File: src/rtl/vend_pkg.sv
// Shared definitions for the vending sequencer: FSM states, selection codes,
// coin values in quarter units and default prices.
// Imported by vend_sequencer and change_payout.
package vend_pkg;

    typedef enum logic [1:0] {
        IDLE = 2'd0,
        VEND = 2'd1,
        PAY  = 2'd2,
        GAP  = 2'd3
    } state_t;

    localparam logic [1:0] SEL_NONE = 2'b00;
    localparam logic [1:0] SEL_1    = 2'b01;
    localparam logic [1:0] SEL_2    = 2'b10;

    localparam int QUARTER_VAL = 1;
    localparam int DOLLAR_VAL  = 4;

    localparam int DEF_PRICE1         = 4;
    localparam int DEF_PRICE2         = 6;
    localparam int DEF_MAX_CREDIT     = 8;
    localparam int DEF_CREDIT_W       = 4;
    localparam int DEF_TIMEOUT_CYCLES = 255;

endpackage

File: src/rtl/change_payout.sv
// Change payout engine: pays a loaded amount coin-by-coin to the hopper,
// dollars first, then quarters, with one idle GAP cycle between coins.
// Ports: load/amount start a payout (accepted only when idle); coin_ack from
// the hopper; coin_req/coin_dollar registered hopper request; paid = value
// retired this cycle (for the caller's credit); done = last GAP cycle.
module change_payout
    import vend_pkg::*;
#(
    parameter int CREDIT_W = DEF_CREDIT_W
) (
    input  logic                clk,
    input  logic                reset,
    input  logic                load,
    input  logic [CREDIT_W-1:0] amount,
    input  logic                coin_ack,
    output logic                coin_req,
    output logic                coin_dollar,
    output logic [CREDIT_W-1:0] paid,
    output logic                done
);

    localparam logic [CREDIT_W-1:0] Q_VAL = CREDIT_W'(QUARTER_VAL);
    localparam logic [CREDIT_W-1:0] D_VAL = CREDIT_W'(DOLLAR_VAL);

    state_t              state;
    logic [CREDIT_W-1:0] remaining;
    logic [CREDIT_W-1:0] coin_val;

    // Value of the coin currently being requested; only meaningful in PAY.
    assign coin_val = coin_dollar ? D_VAL : Q_VAL;
    assign paid     = (state == PAY && coin_ack) ? coin_val : '0;
    assign done     = (state == GAP) && (remaining == '0);

    always_ff @(posedge clk) begin
        if (reset) begin
            state       <= IDLE;
            remaining   <= '0;
            coin_req    <= 1'b0;
            coin_dollar <= 1'b0;
        end else begin
            case (state)
                IDLE: begin
                    if (load && amount != '0) begin
                        remaining   <= amount;
                        coin_req    <= 1'b1;
                        coin_dollar <= (amount >= D_VAL);
                        state       <= PAY;
                    end
                end
                PAY: begin
                    // coin_dollar was chosen against remaining, so the
                    // subtraction can never wrap.
                    if (coin_ack) begin
                        remaining   <= remaining - coin_val;
                        coin_req    <= 1'b0;
                        coin_dollar <= 1'b0;
                        state       <= GAP;
                    end
                end
                GAP: begin
                    if (remaining != '0) begin
                        coin_req    <= 1'b1;
                        coin_dollar <= (remaining >= D_VAL);
                        state       <= PAY;
                    end else begin
                        state <= IDLE;
                    end
                end
                default: state <= IDLE;
            endcase
        end
    end

endmodule

File: src/rtl/vend_sequencer.sv
// Vending controller: accumulates coin credit, arbitrates cancel > coin >
// selection, requests a vend and then pays change through change_payout.
// Ports: front-panel pulses (quarter_in, dollar_in, selection, cancel),
// dispenser handshake (vend_req/vend_item/vend_done), hopper handshake
// (coin_req/coin_dollar/coin_ack), status (credit, coin_reject, busy, vend_fault).
// Optional: define VEND_TIMEOUT_EN to add a vend_done watchdog that refunds
// all credit after TIMEOUT_CYCLES cycles in VEND.
module vend_sequencer
    import vend_pkg::*;
#(
    parameter int PRICE1         = DEF_PRICE1,
    parameter int PRICE2         = DEF_PRICE2,
    parameter int MAX_CREDIT     = DEF_MAX_CREDIT,
    parameter int CREDIT_W       = DEF_CREDIT_W,
    parameter int TIMEOUT_CYCLES = DEF_TIMEOUT_CYCLES
) (
    input  logic                clk,
    input  logic                reset,
    input  logic                quarter_in,
    input  logic                dollar_in,
    input  logic [1:0]          selection,
    input  logic                cancel,
    input  logic                vend_done,
    input  logic                coin_ack,
    output logic [CREDIT_W-1:0] credit,
    output logic                vend_req,
    output logic [1:0]          vend_item,
    output logic                coin_req,
    output logic                coin_dollar,
    output logic                coin_reject,
    output logic                busy,
    output logic                vend_fault
);

    localparam logic [CREDIT_W-1:0] Q_VAL = CREDIT_W'(QUARTER_VAL);
    localparam logic [CREDIT_W-1:0] D_VAL = CREDIT_W'(DOLLAR_VAL);
    localparam logic [CREDIT_W-1:0] P1    = CREDIT_W'(PRICE1);
    localparam logic [CREDIT_W-1:0] P2    = CREDIT_W'(PRICE2);
    localparam logic [CREDIT_W:0]   MAXC  = (CREDIT_W+1)'(MAX_CREDIT);

    // The top FSM uses IDLE, VEND and PAY; PAY covers the whole payout,
    // including the GAP cycles tracked inside change_payout.
    state_t              state;
    logic                coin_in;
    logic                dollar_fits;
    logic                quarter_fits;
    logic                sel_ok;
    logic [CREDIT_W-1:0] price;
    logic                do_cancel;
    logic                do_done;
    logic                timeout_hit;
    logic                pay_load;
    logic [CREDIT_W-1:0] pay_amount;
    logic [CREDIT_W-1:0] paid;
    logic                pay_done;

    assign coin_in      = quarter_in | dollar_in;
    assign dollar_fits  = ({1'b0, credit} + {1'b0, D_VAL}) <= MAXC;
    assign quarter_fits = ({1'b0, credit} + {1'b0, Q_VAL}) <= MAXC;
    assign sel_ok       = (selection == SEL_1 && credit >= P1) ||
                          (selection == SEL_2 && credit >= P2);
    assign price        = (vend_item == SEL_2) ? P2 : P1;
    assign busy         = (state != IDLE);

    assign do_cancel = (state == IDLE) && cancel && (credit != '0);
    assign do_done   = (state == VEND) && vend_done;

    // Change after a vend is credit-price; a cancel or timeout refunds it all.
    assign pay_amount = do_done ? (credit - price) : credit;
    assign pay_load   = do_cancel || timeout_hit ||
                        (do_done && credit != price);

`ifdef VEND_TIMEOUT_EN
    localparam int TCNT_W = $clog2(TIMEOUT_CYCLES + 1);
    localparam logic [TCNT_W-1:0] TLAST = TCNT_W'(TIMEOUT_CYCLES - 1);

    logic [TCNT_W-1:0] tcnt;
    logic              fault_q;

    // tcnt is 0 in the first VEND cycle, so the TIMEOUT_CYCLES-th VEND
    // cycle without vend_done triggers the refund.
    assign timeout_hit = (state == VEND) && !vend_done && (tcnt == TLAST);
    assign vend_fault  = fault_q;

    always_ff @(posedge clk) begin
        if (reset) begin
            tcnt    <= '0;
            fault_q <= 1'b0;
        end else begin
            fault_q <= timeout_hit;
            if (state == VEND) tcnt <= tcnt + 1'b1;
            else               tcnt <= '0;
        end
    end
`else
    assign timeout_hit = 1'b0;
    assign vend_fault  = 1'b0;
`endif

    always_ff @(posedge clk) begin
        if (reset) begin
            state       <= IDLE;
            credit      <= '0;
            vend_req    <= 1'b0;
            vend_item   <= SEL_NONE;
            coin_reject <= 1'b0;
        end else begin
            coin_reject <= 1'b0;
            case (state)
                IDLE: begin
                    if (do_cancel) begin
                        coin_reject <= coin_in;
                        state       <= PAY;
                    end else if (dollar_in) begin
                        if (dollar_fits) credit <= credit + D_VAL;
                        // A simultaneous quarter always goes to the chute.
                        coin_reject <= quarter_in | ~dollar_fits;
                    end else if (quarter_in) begin
                        if (quarter_fits) credit <= credit + Q_VAL;
                        coin_reject <= ~quarter_fits;
                    end else if (sel_ok) begin
                        vend_req  <= 1'b1;
                        vend_item <= selection;
                        state     <= VEND;
                    end
                end
                VEND: begin
                    coin_reject <= coin_in;
                    if (vend_done) begin
                        vend_req  <= 1'b0;
                        vend_item <= SEL_NONE;
                        credit    <= credit - price;
                        state     <= (credit != price) ? PAY : IDLE;
                    end else if (timeout_hit) begin
                        vend_req  <= 1'b0;
                        vend_item <= SEL_NONE;
                        state     <= PAY;
                    end
                end
                PAY: begin
                    coin_reject <= coin_in;
                    credit      <= credit - paid;
                    if (pay_done) state <= IDLE;
                end
                default: state <= IDLE;
            endcase
        end
    end

    change_payout #(
        .CREDIT_W (CREDIT_W)
    ) u_payout (
        .clk         (clk),
        .reset       (reset),
        .load        (pay_load),
        .amount      (pay_amount),
        .coin_ack    (coin_ack),
        .coin_req    (coin_req),
        .coin_dollar (coin_dollar),
        .paid        (paid),
        .done        (pay_done)
    );

endmodule

File: config.mk
export PLATFORM = asap7
export DESIGN_NAME = vend_sequencer
export DESIGN_NICKNAME = d
export VERILOG_FILES = /design/src/rtl/vend_pkg.sv /design/src/rtl/change_payout.sv /design/src/rtl/vend_sequencer.sv
export SDC_FILE = /design/constraint.sdc
export NUM_CORES = 1
export LEC_CHECK = 0
export ABC_AREA = 1
export BUFFER_PORTS_ARGS = -buffer_cell BUFx2_ASAP7_75t_R
export CORE_MARGIN = 2.5
export CORE_UTILIZATION = 50
export CORNER = TC
export CTS_CLUSTER_SIZE = 16
export DETAILED_ROUTE_END_ITERATION = 10
export HOLD_SLACK_MARGIN = 3.0
export PLACE_DENSITY = 0.71
export SLEW_MARGIN = 10
export SYNTH_ARGS = -nofsm -noshare
export SYNTH_HDL_FRONTEND = slang
export SYNTH_HIERARCHICAL = 1
export SYNTH_MINIMUM_KEEP_SIZE = 0
export SYNTH_SLANG_ARGS = --single-unit
File: constraint.sdc
# times in ps, capacitances in fF
create_clock -name clk -period 713 [get_ports clk]
set_input_delay 35.65 -clock clk [delete_from_list [all_inputs] [get_ports clk]]
set_output_delay 35.65 -clock clk [all_outputs]
set_load 1 [all_outputs]
* Word level (Yosys, flattened, before mapping)
Cells that the tools add are included.
** Operators by class
- $add $sub $neg :: 7
- Magnitude comparators :: 6
- Eq/ne operators :: 23
- Muxes and demuxes :: 49
- Bitwise operators :: 4
- Reduce and logical (&&, ||, !) cells :: 29
** Operator list (count)
- $mux W4 :: 10
- $mux W2 :: 16
- $ne A3 B3 Y1 const B :: 6
- $ge A4 B3 Y1 const B :: 4
- $ne A2 B2 Y1 const B :: 8
- $mux W1 :: 13
- $pmux W2 S3 :: 2
- $pmux W4 S3 :: 1
- $reduce_and A6 Y1 :: 2
- $reduce_bool A4 Y1 :: 3
- $eq A2 B2 Y1 const B :: 5
- $le A5 B4 Y1 const B :: 2
- $logic_and A1 B1 Y1 :: 9
- $pmux W4 S2 :: 1
- $sub A4 B4 Y4 :: 2
- $pmux W1 S3 :: 2
- $reduce_bool A2 Y1 :: 3
- $reduce_bool A3 Y1 :: 2
- $add A4 B1 Y5 const B :: 1
- $add A4 B3 Y5 const B :: 1
- $reduce_and A5 Y1 :: 1
- $add A4 B1 Y4 const B :: 1
- $add A4 B3 Y4 const B :: 1
- $eq A2 B1 Y1 const B :: 2
- other kinds (15) :: 20
** Word-level totals
- Bits in registers :: 18
- Input bits :: 9

* Longest topological paths before layout
Gate-level depths: netlist of run 1.
- Word-level depth :: 8
- Gate-level depth with buffers :: 13
- Gate-level depth less buffers :: 13

* Modules after synthesis
The synthesis of run 1 kept the hierarchy.
** Modules (own cells, without submodules)
- vend_sequencer :: instances 1, cells each 141, area an instance 16.854 µm², sequential area each 2.916 µm²
- change_payout :: instances 1, cells each 81, area an instance 8.952 µm², sequential area each 2.333 µm²

* Worst setup path after synthesis of run 1
No wires, ideal clock.
- Kind :: register -> register
- Start :: register state[1] (netlist name)
- End :: register u_payout.remaining[2]
- Library setup time :: 20.2 ps
- Data arrival time :: 308.6 ps
- Data required time :: 692.8 ps
- Setup slack :: 384.2 ps
- Stages on the path, launching flop included :: 13
- Buffers on the path :: 1
- Clock period less this slack :: 328.8 ps
- Cell sequence :: DFFHQNx1 > BUFx12f > INVx2 > NOR2x2 > AND3x1 > AO22x1 > NOR2x1 > AOI21x1 > OAI21x1 > NOR2x2 > INVx2 > NOR2x1 > NOR2x1
** RTL lines
- end signal, assigned :: line change_payout.sv:44 : remaining <= amount;
- end signal, assigned :: line change_payout.sv:54 : remaining <= remaining - coin_val;
- end, declared :: line change_payout.sv:26 : logic [CREDIT_W-1:0] remaining;

==> results.cfg, run 1 <==
[clock_tree]
cts.repair_timing.setup_buffer_count = 0
cts_tree = built
cts.root.buffer_cell = BUFx2_ASAP7_75t_R
cts.path.max_buffers = 2
clkSlewWorstSetupHoldPaths_ps = 34
tritoncts.num_buffers = 3
clock_latency_ps = 47
clkSinkCount = 18
post_cts.resized_instances = 0
ctsHtreeMaxLevel = 1
postCtsHoldBufs = 0

[synthesis]
synth_sequential_area_ratio_pct = 20.34
syn_avg_cell_area_sq_um = 0.1162
syn_inst = 222
yosys_register_bits = 18
post_synth_instance_area_sq_um = 25.81
yosysWarningCount = 33
yosysUniqueCellTypes = 31

[detailed_routing]
detailroute.via_count = 1784
dr.pass1.iters = 2
vias_per_cell = 6.260
drtAntennaViolNets = 0
drt-initial-drc-count = 22
drt-wirelength-per-cell_microns = 1.625
detail_route.wirelength_microns = 463
drc_errors = 0

[sta]
worstMarginPinSlew_ps = 114.7
finalClockSkew_ps = 3.579
final.hold.worst_slack_ps = 7.201
max_slew_headroom_pct = 64.15
finalCriticalPeriod_ps = 383.3
timing_hold_violations_final = 0
timing.final.max_slew_violations = 0
max_freq_mhz = 2609
setup-violations-final = 0
finalSetupTns_ps = 0
min_period_over_period_pct = 53.76
rsz0062_at_grt = false

[floorplanning]
placeableCoreArea_sq_um = 48.11
floorplan.die.height_microns = 12.18
top_level_ports = 21
die_area_sq_um = 148.5
row_count = 25
die_w_microns = 12.18
initial_standard_cell_utilization_of_the_core_pct = 53.64

[status]
run_status = completed

[final_layout]
final_non_filler_cells = 285
area_growth_syn_to_layout_pct = 7.060
post_layout_instance_area_sq_um = 27.63
fin_nets = 246
layout-drive-gt1-share_pct = 28.94
diodes = 0

[worst_setup_path]
critPathRequiredTime_ps = 749
regToRegStartpoint = state[1]
reg2regPathDepth = 11
reg2reg_setup_slack_ps = 330
path_max_fanout = 8
critical_register_to_register_path_endpoint = u_payout/remaining[2]
worst_setup_path_start_kind = register
timing.critical_path.arrival_ps = 419
crit_path_end_kind = register
crit_type = reg2reg

[power]
vdd_drop_max_mv = 1.712
p_leak_nw = 22.82
power_per_cell_area_mw_per_mm2 = 8523

[worst_hold_path]
min-delay-start = coin_ack
holdPathStages = 2
hold_path.class = in2reg
hold_end = u_payout/state[0]

[global_route]
grt_pass1_wl_microns = 776
grt_start_max_net_pins = 14
gr-usage-all-layers_pct = 3.935
grt.overflow.total = 0
number_of_global_route_vias_before_repair = 1600

[run]
max_cap_violations = 0

[place]
placed_cells_incl_taps = 281
globalplace.congestion = 0.5238
placement.cell_area_sq_um = 27.29
dp_hpwl_microns = 395.9
io_buffer_count = 19
sequential cells by signal, summed over array words and instances (netlist names):
name,cells
coin_reject,1
credit,4
state,2
u_payout/coin_dollar,1
u_payout/coin_req,1
u_payout/remaining,4
u_payout/state,2
vend_item,2
vend_req,1
where the power goes:
group / internal, W / switching (W)
clock: 0.00000690 / 0.0000101
sequential: 0.0000459 / 0.0000166
combinational: 0.0000625 / 0.0000936
total: 0.000115 / 0.000120
worst max-delay path, cell delays in order, from the launching register on:
cell and delay, ps:
DFFHQNx1_ASAP7_75t_R 95, INVx2_ASAP7_75t_R 32, NOR2x2_ASAP7_75t_R 29, AND3x1_ASAP7_75t_R 32, AO22x1_ASAP7_75t_R 33, NOR2x1_ASAP7_75t_R 21
AOI21x1_ASAP7_75t_R 16, OAI21x1_ASAP7_75t_R 40, NOR2x2_ASAP7_75t_R 35, INVx2_ASAP7_75t_R 13, NOR2x1_ASAP7_75t_R 13, NOR2x1_ASAP7_75t_R 10
stage by stage:
step / worst slack [ps] / power (W) / utilization, %
3_5_place_dp: 332.7 / 0.0002207 / 56.73
5_1_grt: 318.3 / 0.0002463 / 57.42
2_1_floorplan: 384.2 / 0.0002091 / -
3_3_place_gp: 342.7 / 0.0002203 / 56.73
6_report: 329.7 / 0.0002355 / 57.42
4_1_cts: 331.5 / 0.0002367 / 57.42
layout make-up:
cell class / instances / area [sq um]
fill: 282 / 20.48
multi-input combinational: 150 / 17.01
sequential: 18 / 5.249
inverter: 41 / 2.056
tap: 50 / 1.458
timing repair buffer: 19 / 1.385
clock buffer: 4 / 0.3353
tie: 3 / 0.1312
cell usage in the layout, fill, tap and decap left out, types with 2 or more instances in the layout:
cell type             instances
OR3x1_ASAP7_75t_R             5
AOI211x1_ASAP7_75t_R          2
XNOR2x2_ASAP7_75t_R           2
XOR2x2_ASAP7_75t_R            7
AND3x1_ASAP7_75t_R            9
AO22x1_ASAP7_75t_R            3
OA21x2_ASAP7_75t_R            7
DFFHQNx1_ASAP7_75t_R         18
AOI21x1_ASAP7_75t_R          29
INVx1_ASAP7_75t_R            32
AND2x2_ASAP7_75t_R            6
OAI21x1_ASAP7_75t_R          17
NOR2x2_ASAP7_75t_R            5
NOR2x1_ASAP7_75t_R           18
BUFx2_ASAP7_75t_R            22
INVx2_ASAP7_75t_R             5
INVx5_ASAP7_75t_R             2
NAND2x2_ASAP7_75t_R           6
AO21x1_ASAP7_75t_R            7
NAND2x1_ASAP7_75t_R          18
TIELOx1_ASAP7_75t_R           3
NAND3x1_ASAP7_75t_R           4
metal layers:
metal / vias to the layer above / GRT usage (%) / wire length (microns)
M1: 725 / - / -
M2: 971 / 9.765 / 207
M3: 75 / 7.085 / 212
M4: 13 / 1.356 / 28
M5: 0 / 0.8410 / 14
M6: 0 / 0 / 0
M7: - / 0 / 0
how the worst max path moves through the flow:
| stage | from | to | slack, ps | depth (start not counted) |
|---|---|---|---|---|
| 6_report | state[1] | u_payout/remaining[2] | 330 | 11 |
| 5_1_grt | state[1] | u_payout/remaining[2] | 318 | 11 |
| 4_1_cts | state[1] | u_payout/remaining[2] | 332 | 11 |
| 3_5_place_dp | state[1] | u_payout/remaining[2] | 333 | 11 |
| 3_3_place_gp | state[1] | u_payout/remaining[2] | 343 | 11 |
| 2_1_floorplan | state[1] | u_payout/remaining[2] | 384 | 12 |
cell families after synthesis:
kind of cell / after synthesis / share of synthesized area (%)
simple gates: 73 / 29.60
compound gates: 67 / 29.94
buf+inv: 52 / 13.39
flops: 18 / 20.34
xor+xnor: 9 / 5.593
other cells: 2 / 0.3390
fa+ha+maj: 1 / 0.7910
synth_stat cells, drive strengths merged:
| cell type | number | area [sq um] |
|---|---|---|
| AND2 | 6 | 0.5249 |
| AND3 | 10 | 0.9914 |
| AO21 | 7 | 0.6124 |
| AO22 | 3 | 0.3937 |
| AOI21 | 29 | 3.383 |
| AOI211 | 2 | 0.3499 |
| BUF | 11 | 1.400 |
| DFFHQN | 18 | 5.249 |
| FA | 1 | 0.2041 |
| INV | 41 | 2.056 |
| NAND2 | 24 | 2.449 |
| NAND3 | 5 | 0.9331 |
| NOR2 | 23 | 2.304 |
| OA21 | 7 | 0.7144 |
| OA22 | 1 | 0.1458 |
| OAI21 | 17 | 1.983 |
| OAI22 | 1 | 0.1458 |
| OR3 | 5 | 0.4374 |
| TIELO | 2 | 0.08748 |
| XNOR2 | 2 | 0.3208 |
| XOR2 | 7 | 1.123 |
Power figures use the tool's default switching activity.
==> inputs of run 2 (changes only) <==
--- a/config.mk
+++ b/config.mk
@@ -13,7 +13,7 @@
 export CTS_CLUSTER_SIZE = 16
 export DETAILED_ROUTE_END_ITERATION = 10
 export HOLD_SLACK_MARGIN = 3.0
-export PLACE_DENSITY = 0.71
+export PLACE_DENSITY = 0.74
 export SLEW_MARGIN = 10
 export SYNTH_ARGS = -nofsm -noshare
 export SYNTH_HDL_FRONTEND = slang
==> constraint.sdc (replaced) <==
# times in ps, capacitances in fF
create_clock -name clk -period 320 [get_ports clk]
set_input_delay 16 -clock clk [delete_from_list [all_inputs] [get_ports clk]]
set_output_delay 16 -clock clk [all_outputs]
set_load 1 [all_outputs]
==> run 2 against run 1 <==
Compared with the run above:
- final cell count grew 7.4%
- highest routed layer unchanged
- largest power group unchanged
- flip-flop and latch count is the same
- via count grew 0.39%
- clock power grew 120%
- die area is the same
- register-to-register slack lost 320 ps
- non-clock buffer count grew 21
- global-route usage grew 0.12 points
- sequential power grew 110%
==> results.cfg, run 2 (synthesis gave the netlist of run 1 again) <==
[status]
run_status = completed

[worst_hold_path]
min-delay-start = quarter_in
hold_end = coin_reject
holdPathStages = 4
hold_path.class = in2reg

[detailed_routing]
routed_length_on_m2_microns = 206
detail_route_m4_wl_microns = 32
drc_errors = 0
vias_per_cell = 5.853
drtAntennaViolNets = 0
detailroute.wirelength.m3_microns = 235
detail_route.wirelength_microns = 484
drt-wirelength-per-cell_microns = 1.582
detailroute.via_count = 1791
dr.pass1.iters = 2
drt-initial-drc-count = 26

[place]
io_buffer_count = 19
dp_slack_ps = 1.315
placement.cell_area_sq_um = 28.52
globalplace.congestion = 0.5134
placed_cells_incl_taps = 294
dp_hpwl_microns = 413.1

[worst_setup_path]
path_max_fanout = 3
regToRegStartpoint = vend_item[1]
critical_register_to_register_path_endpoint = u_payout/remaining[3]
reg2regPathDepth = 13
critPathRequiredTime_ps = 356
reg2reg_setup_slack_ps = 6
crit_path_end_kind = register
timing.critical_path.arrival_ps = 350
crit_type = reg2reg
worst_setup_path_start_kind = register

[clock_tree]
clkSlewWorstSetupHoldPaths_ps = 35
cts_tree = built
clkSinkCount = 18
cts.path.max_buffers = 2
tritoncts.num_buffers = 3
ctsHtreeMaxLevel = 1
clock_latency_ps = 48
cts.root.buffer_cell = BUFx2_ASAP7_75t_R

[sta]
finalClockSkew_ps = 4.741
rsz0062_at_grt = true
timing.final.max_slew_violations = 0
max_slew_headroom_pct = 76.38
max_freq_mhz = 3181
worstMarginPinSlew_ps = 75.59
setup-violations-final = 0
min_period_over_period_pct = 98.24
finalCriticalPeriod_ps = 314.4
post-route-worst-setup-slack_ps = 5.616
final.hold.worst_slack_ps = 13.97
timing_hold_violations_final = 0

[floorplanning]
row_count = 25
placeableCoreArea_sq_um = 48.11
top_level_ports = 21
die_area_sq_um = 148.5
die_w_microns = 12.18
floorplan.die.height_microns = 12.18
initial_standard_cell_utilization_of_the_core_pct = 53.64

[power]
power_per_cell_area_mw_per_mm2 = 19160
p_leak_nw = 26.52
vdd_drop_max_mv = 3.658

[global_route]
gr-usage-all-layers_pct = 4.054
grt_start_max_net_pins = 14
grt_pass1_wl_microns = 796
grt.overflow.total = 0
number_of_global_route_vias_before_repair = 1679

[final_layout]
final-seq-area_sq_um = 5.278
post_layout_instance_area_sq_um = 29.70
most-common-layout-cells = INVx1_ASAP7_75t_R (32), AOI21x1_ASAP7_75t_R (29), BUFx2_ASAP7_75t_R (26), NAND2x1_ASAP7_75t_R (18), OAI21x1_ASAP7_75t_R (17)
postLayoutCoreUtil_pct = 61.73
multi_input_comb_area_sq_um = 17.15
layout.cells.most_common = INVx1_ASAP7_75t_R
layout_top_registers = credit: 4 flops, u_payout/remaining: 4 flops
fin_nets = 267
area_growth_syn_to_layout_pct = 15.08
final_non_filler_cells = 306
diodes = 0
filler_cell_count = 299
layout-drive-gt1-share_pct = 36.72

[run]
max_cap_violations = 0
-- run 2: cell types whose count changed in the layout (fill, tap and decap cells not counted) --
cell / delta
NOR2x2_ASAP7_75t_R: +2
BUFx2_ASAP7_75t_R: +4
BUFx6f_ASAP7_75t_R: +2
INVx3_ASAP7_75t_R: +1
NOR2x1_ASAP7_75t_R: -2
DFFHQNx1_ASAP7_75t_R: -2
INVx2_ASAP7_75t_R: -1
DFFHQNx2_ASAP7_75t_R: +2
AO22x2_ASAP7_75t_R: +1
AO22x1_ASAP7_75t_R: -1
BUFx3_ASAP7_75t_R: +15
-- run 2: worst max path at each step --
| stage | start | endpoint | slack, ps | cells past startpoint |
|---|---|---|---|---|
| after floorplan | vend_item[1] | u_payout/remaining[2] | -6 | 13 |
| after global placement | credit[2] | u_payout/coin_dollar | 7 | 11 |
| after detailed placement | credit[2] | u_payout/coin_dollar | 1 | 11 |
| after CTS | vend_item[1] | u_payout/coin_dollar | 0.9 | 13 |
| after global routing | vend_item[1] | u_payout/remaining[3] | -6 | 13 |
| final | vend_item[1] | u_payout/remaining[3] | 6 | 13 |
-- run 2: per-stage QoR --
stage | setup TNS (ps) | total power [W]
4_1_cts | 0 | 0.0005595
5_1_grt | -19.75 | 0.0005932
3_3_place_gp | 0 | 0.0005143
6_report | 0 | 0.0005689
2_1_floorplan | -5.521 | 0.0004668
3_5_place_dp | 0 | 0.0005158
-- run 2: cell type report --
cell class | instances | area share (%)
inverters | 41 | 6.971
flip-flops and latches | 18 | 17.77
well taps | 50 | 4.909
multi-input cells | 150 | 57.73
repair buffers | 40 | 11.05
clock buffers | 4 | 1.129
tie cells | 3 | 0.4418
-- run 2: power by group --
group / switching, W / internal [W]
clock network: 0.0000224 / 0.0000154
registers: 0.0000246 / 0.000103
logic: 0.000232 / 0.000172
total: 0.000279 / 0.000290
-- run 2: routing by layer --
| metal | up-vias | track usage [%] | share of wire [%] |
|---|---|---|---|
| M7 | - | 0 | 0 |
| M6 | 0 | 0 | 0 |
| M5 | 0 | 0.8953 | 2.1 |
| M4 | 16 | 1.489 | 6.6 |
| M3 | 62 | 8.080 | 49 |
| M2 | 946 | 9.066 | 43 |
| M1 | 767 | - | - |
-- run 2: what timing repair did --
| action | 4_1_cts | 5_1_grt |
|---|---|---|
| hold buffers | 3 | 1 |
| setup buffers | 1 | 3 |
| gates resized for setup | 1 | 3 |
| hold endpoints to repair | 10 | 1 |
| setup endpoints to repair | 3 | 7 |
| pin swaps | 1 | 4 |
-- run 2: critical path, stage by stage, from the launching register on --
cell and delay, ps:
DFFHQNx1_ASAP7_75t_R 60, INVx1_ASAP7_75t_R 15, NAND2x1_ASAP7_75t_R 23, XOR2x2_ASAP7_75t_R 34, OR3x1_ASAP7_75t_R 31, AOI21x1_ASAP7_75t_R 15
INVx1_ASAP7_75t_R 10, INVx1_ASAP7_75t_R 11, AOI21x1_ASAP7_75t_R 11, OAI21x1_ASAP7_75t_R 20, BUFx3_ASAP7_75t_R 28, BUFx6f_ASAP7_75t_R 19
OAI21x1_ASAP7_75t_R 11, AOI21x1_ASAP7_75t_R 13
==> inputs of run 3 (changes only) <==
--- a/config.mk
+++ b/config.mk
@@ -10,6 +10,7 @@
 export CORE_MARGIN = 2.5
 export CORE_UTILIZATION = 50
 export CORNER = TC
+export CTS_BUF_LIST = BUFx4_ASAP7_75t_R BUFx8_ASAP7_75t_R
 export CTS_CLUSTER_SIZE = 16
 export DETAILED_ROUTE_END_ITERATION = 10
 export HOLD_SLACK_MARGIN = 3.0
==> run 3 against run 2 <==
Compared with the run above:
- clock power increased by 31%
- maximum frequency rose by 0.56%
- sequential share of layout area decreased by 0.14 points
- sequential power hardly changed
- combinational power decreased by 1%
- critical path type unchanged
- clock-buffer cell count is the same
- die area stayed put
- global-route usage about the same
- register-to-register slack better by 2 ps
- utilization up 0.30 points
- critical path depth did not move
==> results.cfg, run 3 (synthesis gave the netlist of run 1 again) <==
[worst_setup_path]
crit_end = u_payout/coin_dollar
startpoint = vend_item[1]
reg2reg_setup_slack_ps = 7
crit_type = reg2reg
regToRegStartpoint = vend_item[1]
worst_setup_path_start_kind = register
path_max_fanout = 5
critPathRequiredTime_ps = 359
critical_register_to_register_path_endpoint = u_payout/coin_dollar
reg2regPathDepth = 13
timing.critical_path.arrival_ps = 351
crit_path_end_kind = register

[final_layout]
layout-drive-gt1-share_pct = 36.58
fin_nets = 268
final_non_filler_cells = 307
layout_top_registers = credit: 4 flops, u_payout/remaining: 4 flops
layout.cells.most_common = INVx1_ASAP7_75t_R
diodes = 0
postLayoutCoreUtil_pct = 62.03
area_growth_syn_to_layout_pct = 15.65
most-common-layout-cells = INVx1_ASAP7_75t_R (32), AOI21x1_ASAP7_75t_R (29), BUFx2_ASAP7_75t_R (24), NAND2x1_ASAP7_75t_R (18)

[power]
seq_power_share_pct = 22.1
cellInternalPower_w = 0.0002984
power_per_cell_area_mw_per_mm2 = 19290
p_leak_nw = 26.72
power_frac_clock_pct = 8.6
combinationalPowerShare_pct = 69.2
vdd_drop_max_mv = 3.856
sw_frac_of_total_pct = 48.16
net-switching-power_w = 0.0002772

[status]
run_status = completed

[detailed_routing]
dr.max_layer_used = M5
drt-wirelength-per-cell_microns = 1.583
dr.pass1.iters = 2
detailroute.via_count = 1846
vias_per_cell = 6.013
detailroute.wirelength.m3_microns = 235
detail_route_m4_wl_microns = 39
routed_length_on_m2_microns = 201
drt-initial-drc-count = 28
drc_errors = 0
drtAntennaViolNets = 0
detail_route.wirelength_microns = 486

[global_route]
grt.overflow.total = 0
number_of_global_route_vias_before_repair = 1693
grt_pass1_wl_microns = 799
grt_start_max_net_pins = 14
gr-usage-all-layers_pct = 4.040

[floorplanning]
die_area_sq_um = 148.5
row_count = 25
top_level_ports = 21
die_w_microns = 12.18
floorplan.die.height_microns = 12.18
placeableCoreArea_sq_um = 48.11
initial_standard_cell_utilization_of_the_core_pct = 53.64

[run]
max_cap_violations = 0

[sta]
timing.final.max_slew_violations = 0
setup-violations-final = 0
max_freq_mhz = 3199
finalCriticalPeriod_ps = 312.6
post-route-worst-setup-slack_ps = 7.380
finalClockSkew_ps = 3.061
finalSetupTns_ps = 0
rsz0062_at_grt = true
max_slew_headroom_pct = 76.10
worstMarginPinSlew_ps = 76.47
timing_hold_violations_final = 0
min_period_over_period_pct = 97.69

[place]
globalplace.congestion = 0.5134
io_buffer_count = 19
dp_hpwl_microns = 413.1
placed_cells_incl_taps = 294
dp_slack_ps = 1.315

[clock_tree]
clkSinkCount = 18
clkSlewWorstSetupHoldPaths_ps = 23
cts.path.max_buffers = 2
cts_tree = built
ctsHtreeMaxLevel = 1
clock_latency_ps = 53
tritoncts.num_buffers = 3
cts.root.buffer_cell = BUFx4_ASAP7_75t_R

[worst_hold_path]
hold_path.class = in2reg
holdPathStages = 4
-- run 3: final cells by class --
class                           instances  area (sq um)
Clock buffer                            4        0.4811
Fill cell                             295         18.27
Inverter                               41         2.070
Multi-Input combinational cell        150         17.15
Sequential cell                        18         5.263
Tap cell                               50         1.458
Tie cell                                3        0.1312
Timing Repair Buffer                   41         3.295
-- run 3: worst min path at each step --
| stage | start | endpoint | slack [ps] |
|---|---|---|---|
| floorplan | coin_ack | u_payout/state[0] | 19 |
| global placement | coin_ack | u_payout/state[0] | 43 |
| detailed placement | coin_ack | u_payout/state[0] | 44 |
| CTS | quarter_in | coin_reject | 12 |
| global route | reset | credit[0] | 15 |
| finish | quarter_in | coin_reject | 12 |
-- run 3: repair_timing --
item,in CTS,in global routing
gates resized for setup,1,2
hold endpoints to repair,10,0
gates cloned,0,0
hold buffers,5,0
setup buffers,0,4
endpoints found under the setup margin,1,3
pin swaps,0,4
-- run 3: through the flow --
step                      hold WS (ps)  cell area [sq um]  power (W)
after floorplan                  18.57              25.85  0.0004668
after global routing             14.61              29.85  0.0005994
after detailed placement         43.73              28.52  0.0005158
after global placement           43.14              28.52  0.0005143
after CTS                        12.00              29.38  0.0005653
final                            12.18              29.85  0.0005757
-- run 3: metal layers --
metal	track usage (%)	up-vias
M3	8.161	89
M4	1.489	14
M6	0	0
M2	9.020	974
M7	0	-
M5	0.7596	0
M1	-	769
-- run 3: power groups by stage --
stage	Combinational, W	Sequential, W	Clock [W]
CTS	0.000387	0.000128	0.0000498
finish	0.000399	0.000127	0.0000497
global route	0.000419	0.000129	0.0000520
floorplan	0.000346	0.000120	0
global placement	0.000383	0.000131	0
detailed placement	0.000385	0.000131	0
-- run 3: critical path: stages, from the launching register on --
cell and delay [ps]:
DFFHQNx1_ASAP7_75t_R 57, INVx1_ASAP7_75t_R 15, NAND2x1_ASAP7_75t_R 24, NOR2x1_ASAP7_75t_R 19, NAND2x1_ASAP7_75t_R 13, AND3x1_ASAP7_75t_R 28
AO22x2_ASAP7_75t_R 30, NOR2x2_ASAP7_75t_R 13, AOI21x1_ASAP7_75t_R 14, OAI21x1_ASAP7_75t_R 17, BUFx3_ASAP7_75t_R 30, NOR2x2_ASAP7_75t_R 14
NAND2x1_ASAP7_75t_R 11, AOI21x1_ASAP7_75t_R 12
